<file path="src/rtl/k1_pkg.sv">
// k1_pkg: shared types and default widths for the Processor K1 front end.
// Optional feature macro used by the fetch unit: FETCH_TIMEOUT_EN.
package k1_pkg;

    localparam int K1_SIZE        = 8;
    localparam int K1_INSTR_WIDTH = 32;

    typedef enum logic [1:0] {
        S_BOOT      = 2'd0,
        S_FETCH     = 2'd1,
        S_HOLD      = 2'd2,
        S_WAIT_NEXT = 2'd3
    } fetchState_t;

endpackage

</file>
<file path="src/rtl/program_fetch_unit_if.sv">
// program_fetch_unit_if: instruction-memory req/ack bus plus the
// instruction valid/ready link to decode. The master side is the fetch unit.
interface program_fetch_unit_if
    import k1_pkg::*;
#(
    parameter int SIZE        = K1_SIZE,
    parameter int INSTR_WIDTH = K1_INSTR_WIDTH
);

    logic                   imemReq;
    logic [SIZE-1:0]        imemAddr;
    logic                   imemAck;
    logic [INSTR_WIDTH-1:0] imemData;
    logic [INSTR_WIDTH-1:0] instr;
    logic                   instrValid;
    logic                   instrReady;

    modport master (
        output imemReq,
        output imemAddr,
        input  imemAck,
        input  imemData,
        output instr,
        output instrValid,
        input  instrReady
    );

    modport slave (
        input  imemReq,
        input  imemAddr,
        output imemAck,
        output imemData,
        input  instr,
        input  instrValid,
        output instrReady
    );

endinterface

</file>
<file path="src/rtl/fetch_timeout_counter.sv">
// fetch_timeout_counter: counts cycles a fetch has waited for its ack and
// flags expiry on the TIMEOUT-th waiting cycle. Present only when the
// FETCH_TIMEOUT_EN macro is defined.
`ifdef FETCH_TIMEOUT_EN
module fetch_timeout_counter #(
    parameter int TIMEOUT = 15
) (
    input  logic clk,
    input  logic reset,
    input  logic clear,
    input  logic enable,
    output logic expired
);

    localparam int CntW = $clog2(TIMEOUT + 1);

    logic [CntW-1:0] count;

    assign expired = enable && (count == CntW'(TIMEOUT - 1));

    // Wait counter: restarts on clear or on expiry, otherwise advances while enabled.
    always_ff @(posedge clk or negedge reset) begin
        if (!reset) begin
            count <= '0;
        end else if (clear || expired) begin
            count <= '0;
        end else if (enable) begin
            count <= count + CntW'(1);
        end
    end

endmodule
`endif

</file>
<file path="src/rtl/program_fetch_unit.sv">
// program_fetch_unit: latches the next program number into the PC, fetches
// the instruction at that address over req/ack and hands it to decode over
// valid/ready. currentCount feeds the PC back to the identifier stage.
// Optional feature macro: FETCH_TIMEOUT_EN (fetch retry on missing ack,
// reported through the sticky fetchError flag).
module program_fetch_unit
    import k1_pkg::*;
#(
    parameter int              SIZE        = K1_SIZE,
    parameter int              INSTR_WIDTH = K1_INSTR_WIDTH,
    parameter logic [SIZE-1:0] RESET_PC    = '0,
    parameter int              TIMEOUT     = 15
) (
    input  logic                  clk,
    input  logic                  reset,
    input  logic [SIZE-1:0]       nextProgramNum,
    input  logic                  nextProgramValid,
    output logic [SIZE-1:0]       currentCount,
    program_fetch_unit_if.master  bus,
    output logic                  protocolError,
    output logic                  fetchError
);

    if (TIMEOUT < 2) begin : gTimeoutRange
        $error("program_fetch_unit: TIMEOUT must be at least 2");
    end

    fetchState_t            state;
    logic [SIZE-1:0]        pc;
    logic [SIZE-1:0]        pendingPc;
    logic                   pending;
    logic                   imemReqQ;
    logic [INSTR_WIDTH-1:0] instrQ;
    logic                   instrValidQ;
    logic                   protocolErrorQ;
    logic                   handshake;
    logic                   stashNext;

    assign currentCount   = pc;
    assign bus.imemAddr   = pc;
    assign bus.imemReq    = imemReqQ;
    assign bus.instr      = instrQ;
    assign bus.instrValid = instrValidQ;
    assign protocolError  = protocolErrorQ;

    assign handshake = instrValidQ && bus.instrReady;
    assign stashNext = (state == S_HOLD) && !handshake && nextProgramValid;

`ifdef FETCH_TIMEOUT_EN
    logic fetchErrorQ;
    logic waitClear;
    logic waitEnable;
    logic expired;

    // The counter runs only while a request is actually outstanding; the
    // one-cycle request drop after expiry and every other state hold it at 0.
    assign waitClear  = !((state == S_FETCH) && imemReqQ);
    assign waitEnable = (state == S_FETCH) && imemReqQ && !bus.imemAck;
    assign fetchError = fetchErrorQ;

    fetch_timeout_counter #(
        .TIMEOUT (TIMEOUT)
    ) uTimeout (
        .clk     (clk),
        .reset   (reset),
        .clear   (waitClear),
        .enable  (waitEnable),
        .expired (expired)
    );
`else
    assign fetchError = 1'b0;
`endif

    // Address of a next-program strobe that arrived while decode was stalled.
    always_ff @(posedge clk) begin
        if (stashNext) begin
            pendingPc <= nextProgramNum;
        end
    end

    // Fetch sequencer: PC, memory request, decode output and sticky errors.
    always_ff @(posedge clk or negedge reset) begin
        if (!reset) begin
            state          <= S_BOOT;
            pc             <= RESET_PC;
            pending        <= 1'b0;
            imemReqQ       <= 1'b0;
            instrQ         <= '0;
            instrValidQ    <= 1'b0;
            protocolErrorQ <= 1'b0;
`ifdef FETCH_TIMEOUT_EN
            fetchErrorQ    <= 1'b0;
`endif
        end else begin
            case (state)
                S_BOOT: begin
                    if (nextProgramValid) begin
                        protocolErrorQ <= 1'b1;
                    end
                    imemReqQ <= 1'b1;
                    state    <= S_FETCH;
                end

                S_FETCH: begin
                    if (nextProgramValid) begin
                        protocolErrorQ <= 1'b1;
                    end
                    if (imemReqQ && bus.imemAck) begin
                        instrQ      <= bus.imemData;
                        instrValidQ <= 1'b1;
                        imemReqQ    <= 1'b0;
                        state       <= S_HOLD;
                    end
`ifdef FETCH_TIMEOUT_EN
                    else if (expired) begin
                        fetchErrorQ <= 1'b1;
                        imemReqQ    <= 1'b0;
                    end else if (!imemReqQ) begin
                        imemReqQ <= 1'b1;
                    end
`endif
                end

                S_HOLD: begin
                    if (handshake) begin
                        instrValidQ <= 1'b0;
                        if (pending || nextProgramValid) begin
                            // A stashed address wins; a fresh strobe on top
                            // of it cannot be kept and is flagged.
                            pc       <= pending ? pendingPc : nextProgramNum;
                            pending  <= 1'b0;
                            imemReqQ <= 1'b1;
                            state    <= S_FETCH;
                            if (pending && nextProgramValid) begin
                                protocolErrorQ <= 1'b1;
                            end
                        end else begin
                            state <= S_WAIT_NEXT;
                        end
                    end else if (nextProgramValid) begin
                        pending <= 1'b1;
                        if (pending) begin
                            protocolErrorQ <= 1'b1;
                        end
                    end
                end

                S_WAIT_NEXT: begin
                    if (nextProgramValid) begin
                        pc       <= nextProgramNum;
                        imemReqQ <= 1'b1;
                        state    <= S_FETCH;
                    end
                end

                default: begin
                    state    <= S_BOOT;
                    imemReqQ <= 1'b0;
                end
            endcase
        end
    end

endmodule
</file>
<file path="src/flat_wrapper.sv">
// flat-port wrapper written by rule: the top's interface ports become plain ports
module program_fetch_unit_flat import k1_pkg::*;
#(
    parameter int              SIZE        = K1_SIZE,
    parameter int              INSTR_WIDTH = K1_INSTR_WIDTH,
    parameter logic [SIZE-1:0] RESET_PC    = '0,
    parameter int              TIMEOUT     = 15
)
  (clk, reset, nextProgramNum, nextProgramValid, currentCount, protocolError, fetchError, bus_imemReq, bus_imemAddr, bus_imemAck, bus_imemData, bus_instr, bus_instrValid, bus_instrReady);
  program_fetch_unit_if #(.SIZE(SIZE), .INSTR_WIDTH(INSTR_WIDTH)) bus_i ();
  input  logic clk;
  input  logic reset;
  input  logic [SIZE-1:0] nextProgramNum;
  input  logic nextProgramValid;
  output logic [SIZE-1:0] currentCount;
  output logic protocolError;
  output logic fetchError;
  output wire logic [$bits(bus_i.imemReq)-1:0] bus_imemReq;
  output wire logic [$bits(bus_i.imemAddr)-1:0] bus_imemAddr;
  input wire logic [$bits(bus_i.imemAck)-1:0] bus_imemAck;
  input wire logic [$bits(bus_i.imemData)-1:0] bus_imemData;
  output wire logic [$bits(bus_i.instr)-1:0] bus_instr;
  output wire logic [$bits(bus_i.instrValid)-1:0] bus_instrValid;
  input wire logic [$bits(bus_i.instrReady)-1:0] bus_instrReady;
  assign bus_imemReq = bus_i.imemReq;
  assign bus_imemAddr = bus_i.imemAddr;
  assign bus_i.imemAck = bus_imemAck;
  assign bus_i.imemData = bus_imemData;
  assign bus_instr = bus_i.instr;
  assign bus_instrValid = bus_i.instrValid;
  assign bus_i.instrReady = bus_instrReady;
  program_fetch_unit #(.SIZE(SIZE), .INSTR_WIDTH(INSTR_WIDTH), .RESET_PC(RESET_PC), .TIMEOUT(TIMEOUT)) u_core (.clk(clk), .reset(reset), .nextProgramNum(nextProgramNum), .nextProgramValid(nextProgramValid), .currentCount(currentCount), .bus(bus_i), .protocolError(protocolError), .fetchError(fetchError));
endmodule
</file>
<file path="config.mk">
export PLATFORM = asap7
export DESIGN_NAME = program_fetch_unit_flat
export DESIGN_NICKNAME = d
export VERILOG_FILES = /design/src/rtl/k1_pkg.sv /design/src/rtl/program_fetch_unit_if.sv /design/src/rtl/fetch_timeout_counter.sv /design/src/rtl/program_fetch_unit.sv /design/src/flat_wrapper.sv
export SDC_FILE = /design/constraint.sdc
export NUM_CORES = 1
export LEC_CHECK = 0
export BUFFER_PORTS_ARGS = -buffer_cell BUFx4_ASAP7_75t_R
export CORE_MARGIN = 1
export CORE_UTILIZATION = 47
export CORNER = TC
export CTS_CLUSTER_DIAMETER = 5
export CTS_CLUSTER_SIZE = 8
export DETAILED_ROUTE_END_ITERATION = 12
export PLACE_DENSITY_LB_ADDON = 0.05
export SLEW_MARGIN = 20
export SYNTH_ARGS = -nofsm -noshare
export SYNTH_HDL_FRONTEND = slang
export SYNTH_SLANG_ARGS = --single-unit
</file>
<file path="constraint.sdc">
# times in ps, capacitances in fF
create_clock -name clk -period 200 [get_ports clk]
set_input_delay 10 -clock clk [delete_from_list [all_inputs] [get_ports clk]]
set_output_delay 10 -clock clk [all_outputs]
set_load 10 [all_outputs]
</file>
==> results of run 1 <==
report_power, final:
part	total, µW	switching (µW)	internal [µW]
Sequential	643	91.7	552
Combinational	1610	956	657
Clock	170	97.6	72.4
Total	2430	1150	1280
cells by family (layout without fill, tap and decap cells):
logic type	after synthesis	count (layout)	synth area share, %
buffers and inverters	81	273	13.4
other	2	47	0.234
DFF	54	54	52.8
AOI/OAI and AO/OA	74	77	19.0
and+or+nand+nor	58	58	14.6
per-stage QoR:
| stage | worst slack, ps | area [µm²] |
|---|---|---|
| finish | -29.7 | 59.8 |
| global route | -34.8 | 59.8 |
| CTS | -26.5 | 58.6 |
| detailed placement | -33.0 | 50.3 |
| global placement | -29.6 | 50.3 |
| floorplan | -26.7 | 39.6 |
worst reg2reg max path, stage delays in order (launching register included):
cell and delay (ps):
DFFASRHQNx1_ASAP7_75t_R 81, INVx3_ASAP7_75t_R 16, AND4x2_ASAP7_75t_R 48, BUFx6f_ASAP7_75t_R 35
AO21x1_ASAP7_75t_R 32
path summary, 6_finish.rpt:
path,from,end,slack (ps),depth (start not counted)
min in group asynchronous,reset,u_core.pending,16,3
worst min register to register,u_core.pendingPc[4],u_core.pendingPc[4],63,2
worst min-delay path,bus_imemData[25],u_core.bus.instr[25],3,4
worst max register to register,u_core.bus.imemReq,u_core.bus.instr[6],-30,4
max in group asynchronous,reset,u_core.bus.instr[15],129,3
worst max-delay path,u_core.bus.imemReq,u_core.bus.instr[6],-30,4
synthesized netlist by cell type:
library cell / number
AND4x2_ASAP7_75t_R: 1
DFFASRHQNx1_ASAP7_75t_R: 46
NAND2x2_ASAP7_75t_R: 1
AO21x1_ASAP7_75t_R: 44
BUFx3_ASAP7_75t_R: 6
NOR3x1_ASAP7_75t_R: 1
OR2x2_ASAP7_75t_R: 1
OR4x1_ASAP7_75t_R: 1
OAI21x1_ASAP7_75t_R: 1
OA21x2_ASAP7_75t_R: 17
BUFx12f_ASAP7_75t_R: 1
INVx5_ASAP7_75t_R: 1
OR5x1_ASAP7_75t_R: 8
BUFx6f_ASAP7_75t_R: 5
NOR2x1_ASAP7_75t_R: 35
OR3x1_ASAP7_75t_R: 1
INVx1_ASAP7_75t_R: 53
OA211x2_ASAP7_75t_R: 11
TIELOx1_ASAP7_75t_R: 1
TIEHIx1_ASAP7_75t_R: 1
INVx2_ASAP7_75t_R: 2
AND3x1_ASAP7_75t_R: 9
DFFHQNx1_ASAP7_75t_R: 8
BUFx2_ASAP7_75t_R: 13
AOI21x1_ASAP7_75t_R: 1
per-layer routing:
layer,up-vias,track usage (%)
M7,-,0
M6,0,0
M5,0,4.28
M4,55,3.32
M3,265,17.0
M2,1747,20.4
M1,1284,-
repair_timing:
| action | in CTS | in global routing |
|---|---|---|
| setup buffers | 9 | 13 |
| endpoints found under the setup margin | 54 | 64 |
| gates resized for setup | 19 | 5 |
| hold endpoints to repair | 87 | 5 |
| pin swaps | 24 | 12 |
| hold buffers | 76 | 5 |
| gates cloned | 3 | 0 |
registers in the layout, indices dropped and copies added (netlist names):
name                   cells
u_core.bus.instr          32
u_core.bus.imemAddr        8
u_core.pendingPc           8
u_core.state               2
u_core.bus.imemReq         1
u_core.bus.instrValid      1
u_core.pending             1
u_core.protocolError       1
layout make-up:
| class | count | area (µm²) | share of cell area [%] |
|---|---|---|---|
| tap | 64 | 1.87 | 3.12 |
| multi-input combinational | 135 | 13.1 | 21.9 |
| tie | 47 | 2.06 | 3.44 |
| sequential | 54 | 19.8 | 33.0 |
| inverter | 56 | 2.60 | 4.34 |
| timing repair buffer | 209 | 19.6 | 32.7 |
| clock buffer | 8 | 0.846 | 1.41 |
==> reports/results.md, run 1 <==
• 76.5 µm² — area inside the core boundary
• 3351 — overall via count from detail_route
• negative setup slack — failing checks
• 10.9 µm — Horiz. Die Dim
• INVx3 -> AND4x2 -> BUFx6f -> AO21x1 — cell-by-cell trace of the critical path
• input pin to flop — type of the most critical hold path
• 119 µm² — die area
• 1 — Warnings, synthesis
• 230 ps — final critical-path required period
• 78.2% — final cell utilization of the core
• 10.9 µm — Chip Height
• 60 ps — Worst-Skew Late Latency
• 2 — CP bufs+invs
• 4350 MHz — max frequency
• flop to flop — classification of the worst setup path
• -29.7 ps — worst-case setup margin in the final layout
• 5 — number of buffers added by the clock tree synthesis step
• BUFx2_ASAP7_75t_R — Clock Tree Root
• BUFx4_ASAP7_75t_R — most common library cell in the layout ignoring fill and taps
• 553 — number of nets in the finished design
• 0 — number of antenna cells inserted
• flip-flops — cell family contributing the most delay on the critical path
• 324 µm — routed length on M2
• DFFASRHQNx1_ASAP7_75t_R, AO21x1_ASAP7_75t_R, NOR2x1_ASAP7_75t_R — largest cells by area after synthesis
• 30.9% — Rel. slew slack
• 53 — final number of setup-violating endpoints
• 221 ps — measured slew at the worst slew-check pin
• BUFx4_ASAP7_75t_R, BUFx2_ASAP7_75t_R, INVx1_ASAP7_75t_R, DFFASRHQNx1_ASAP7_75t_R, TIEHIx1_ASAP7_75t_R — commonest non-fill, non-tap cells in the layout
• 40600 nW/µm² — ratio of total power to cell area
• 0.139 µm² — synthesized area per cell
• 77 — Initial DRC Count
• 0 — count of maximum capacitance violations
• DFFASRHQNx1_ASAP7_75t_R — most area-hungry cell type in the Yosys netlist
• 54 — number of clock sinks
• 59.8% — layout overhead on the synthesized area
• -1049 ps — summed negative setup slack over all endpoints
• 2 — number of levels in the clock H-tree
• 95 — count of buffers from port buffering
• 48.9% — initial core utilization
• 3.33 ps — final-layout worst hold slack
• 7.68 ps — Worst Clk Skew
• M5 — Max Used Layer
• 272 ps — critical path arrival
• 0.530 — final weighted congestion in routability-driven placement
• 97 — number of top-level pins
• 81 ps — largest stage delay on the critical path
• 54 — flip-flop and latch count after synthesis
• 3031 — via count of the first global-routing pass
• 50 ps — clock-pin transition on the worst setup and hold timing paths
• 0 — Post-route DRC
• flop — crit path capture type
• 376 — Layout fillers
• 50.5% — share of final-layout standard cells stronger than drive strength 1
• 908 µm — DRT Wirelength
• 9.09% — overall fraction of global-route tracks in use
• 32 — Placement Rows
• 1.58 µm — final routed wire length divided by cell count
• 47 — pin count of the biggest net entering global routing
• DFFASRHQNx1_ASAP7_75t_R — cell with the largest stage delay on the worst path
• 46.6% — proportion of netlist area held by the largest area contributor
• 23 — crit-path max FO
• 1430 µm — global-route wire length before repair
• 37.4 µm² — area of the mapped netlist
• 414 µm — wire length on M3
• true — unrepaired setup endpoints after global routing
• 0 — Routed Antenna Nets
• complete, but fails checks — status
• 11900 µV — Max IR drop VDD
• 0 — total count of hold-check failures in the final report
• 0 — residual overflow from global routing
• 5.85 — via density per instance
• flop — type of origin of the critical path
• 2430 µW — Design Power
• 269 — gate count after technology mapping
• 110 µm — sum of M4 wire segment lengths after detailed routing
• 242 ps — critical path required time
• 573 — final standard cell count with taps included and fillers excluded
• 2 — maximum clock insertion buffer count
• 52.8% — proportion of synthesized chip area in sequential cells
• 0 — total count of max-transition violations in the final report
• done — CTS tree
• 25 — post-synthesis cell type count
• 0.0477 µW — reported leakage power
• 115% — post-route fraction of the period consumed by the critical path
• 4 — number of search-and-repair iterations in the first detailed-routing pass
• 582 µm — estimated wirelength of the detail-placed design
• 462 — number of instances in the placed design
Power figures use the tool's default switching activity.
==> inputs of run 2 (changes only) <==
CORE_MARGIN = 1.2   (was 1)
==> run 2 against run 1 <==
  * The flow still finishes with violations (negative setup slack)
  * Global-route usage is 0.10 points higher
  * First-iteration DRC count is 12% lower
  * Critical path depth is 3 higher
  * Power is 3.4% higher
  * Critical path type unchanged
  * Clock power is 3% lower
  * Clock-buffer cell count is 1 lower
  * Largest cell class is now non-clock buffers
==> reports/results.md, run 2 (same netlist as run 1, synthesis figures left out) <==
• complete, but fails checks — status
• negative setup slack — failing checks
• 2 — maximum clock insertion buffer count
• buffers and inverters — cell family contributing the most delay on the critical path
• 5.90 ps — Worst Clk Skew
• 0.0508 µW — reported leakage power
• 95 — count of buffers from port buffering
• 0 — total count of hold-check failures in the final report
• 3384 — overall via count from detail_route
• -31 ps — worst reg2reg setup slack
• 68 — Initial DRC Count
• 128 µm² — die area
• 76.5 µm² — area inside the core boundary
• 40600 nW/µm² — ratio of total power to cell area
• 3174 — via count of the first global-routing pass
• 0 — count of maximum capacitance violations
• -30.9 ps — worst-case setup margin in the final layout
• 588 µm — estimated wirelength of the detail-placed design
• 11.3 µm — Chip Height
• 0 — number of antenna cells inserted
• BUFx2_ASAP7_75t_R — Clock Tree Root
• 1500 µm — global-route wire length before repair
• 32 — flip-flop count of the largest register, all copies and words added
• 7 — crit-path max FO
• 353 — Layout fillers
• 3 — number of search-and-repair iterations in the first detailed-routing pass
• input pin to flop — type of the most critical hold path
• 291 ps — critical path arrival
• flop — type of origin of the critical path
• 231 ps — final critical-path required period
• 97 — number of top-level pins
• BUFx3_ASAP7_75t_R — most numerous cell on the critical path
• 13.0 µm² — area of combinational cells with multiple inputs
• 52.2% — share of final-layout standard cells stronger than drive strength 1
• true — unrepaired setup endpoints after global routing
• 5.75 — via density per instance
• BUFx2_ASAP7_75t_R, BUFx4_ASAP7_75t_R, INVx1_ASAP7_75t_R, DFFASRHQNx1_ASAP7_75t_R, TIEHIx1_ASAP7_75t_R — commonest non-fill, non-tap cells in the layout
• 0 — Routed Antenna Nets
• 0 — residual overflow from global routing
• 975 µm — DRT Wirelength
• 47 — pin count of the biggest net entering global routing
• 60 ps — Worst-Skew Late Latency
• 71 ps — largest stage delay on the critical path
• 5 — number of buffers added by the clock tree synthesis step
• 52 — final number of setup-violating endpoints
• 64.9% — layout overhead on the synthesized area
• 569 — number of nets in the finished design
• 19.8 µm² — combined flip-flop and latch cell area
• BUFx3 -> INVx2 -> AND4x2 -> BUFx3 -> BUFx6f -> NOR2x1 -> AO21x1 — cell-by-cell trace of the critical path
• 48.9% — initial core utilization
• BUFx2_ASAP7_75t_R — most common library cell in the layout ignoring fill and taps
• DFFASRHQNx1_ASAP7_75t_R — cell with the largest stage delay on the worst path
• 1.66 µm — final routed wire length divided by cell count
• 4330 MHz — max frequency
• 205 ps — measured slew at the worst slew-check pin
• 0 — Post-route DRC
• 115% — post-route fraction of the period consumed by the critical path
• 11.3 µm — Horiz. Die Dim
• flop — crit path capture type
• 80.7% — final cell utilization of the core
• 1.12 ps — final-layout worst hold slack
• 0.539 — final weighted congestion in routability-driven placement
• 35.9% — Rel. slew slack
• 54 — number of clock sinks
• 32 — Placement Rows
• 4 — CP bufs+invs
• flop to flop — classification of the worst setup path
• 9.20% — overall fraction of global-route tracks in use
• 260 ps — critical path required time
• 48 ps — clock-pin transition on the worst setup and hold timing paths
• done — CTS tree
• 0 — total count of max-transition violations in the final report
• 11600 µV — Max IR drop VDD
• 2 — number of levels in the clock H-tree
==> run 2: cell types whose count changed in the layout (fill, tap and decap cells not counted), moves of 2 or more <==
cell | before | now
BUFx10_ASAP7_75t_R | 2 | 0
BUFx12f_ASAP7_75t_R | 1 | 3
BUFx3_ASAP7_75t_R | 23 | 32
BUFx4_ASAP7_75t_R | 90 | 76
BUFx4f_ASAP7_75t_R | 4 | 19
BUFx6f_ASAP7_75t_R | 9 | 14
BUFx8_ASAP7_75t_R | 0 | 2
==> run 2: metal layers <==
metal | wire, µm | track usage, % | share of wire (%) | vias up
M7 | 0 | 0 | 0 | -
M6 | 0 | 0 | 0 | 0
M5 | 46 | 3.11 | 4.7 | 0
M4 | 116 | 3.10 | 12 | 57
M3 | 473 | 18.1 | 49 | 258
M2 | 338 | 20.7 | 35 | 1756
M1 | - | - | - | 1313
==> run 2: final cells by class <==
type | instances | share of cell area (%)
Clock buffer | 7 | 1.16
Clock inverter | 1 | 0.165
Inverter | 56 | 4.23
Multi-Input combinational cell | 134 | 21.1
Sequential cell | 54 | 32.0
Tap cell | 64 | 3.02
Tie cell | 47 | 3.33
Timing Repair Buffer | 226 | 34.9
==> run 2: worst paths after layout <==
path | depth (start not counted) | from | endpoint
max | 7 | u_core.state[0] | u_core.bus.instr[6]
min | 4 | nextProgramNum[1] | u_core.pendingPc[1]
max reg2reg | 7 | u_core.state[0] | u_core.bus.instr[6]
min reg2reg | 2 | u_core.pendingPc[4] | u_core.pendingPc[4]
max in group asynchronous | 3 | reset | u_core.bus.instr[1]
min in group asynchronous | 3 | reset | u_core.bus.instr[2]
==> run 2: per-stage QoR <==
step,setup TNS [ps],cells,instance area (µm²),power [µW],worst slack (ps)
2_1_floorplan,-1062,314,39.6,1780,-26.7
3_3_place_gp,-1084,465,50.4,2100,-27.7
3_5_place_dp,-1191,465,50.4,2110,-31.2
4_1_cts,-1119,571,59.9,2420,-25.7
5_1_grt,-1601,589,61.7,2580,-35.6
6_report,-1345,589,61.7,2510,-30.9
==> run 2: power by group <==
| group | total [µW] | switching [µW] | internal, µW |
|---|---|---|---|
| sequential | 640 | 88.6 | 551 |
| clock | 165 | 102 | 62.5 |
| combinational | 1700 | 988 | 715 |
==> run 2: worst reg2reg max path: cells and delay by family, from the launching register on <==
kind	cells	stage delay [ps]
flip-flops	1	71
buffers and inverters	4	83
AND/OR/NAND/NOR	2	54
AO/OA/AOI/OAI	1	24
==> run 2: repair_timing <==
item	CTS	global route
gates cloned	9	1
setup endpoints to repair	54	82
setup buffers	10	15
hold endpoints to repair	87	3
resized for setup	39	21
hold buffers	79	3
pin swaps	14	5
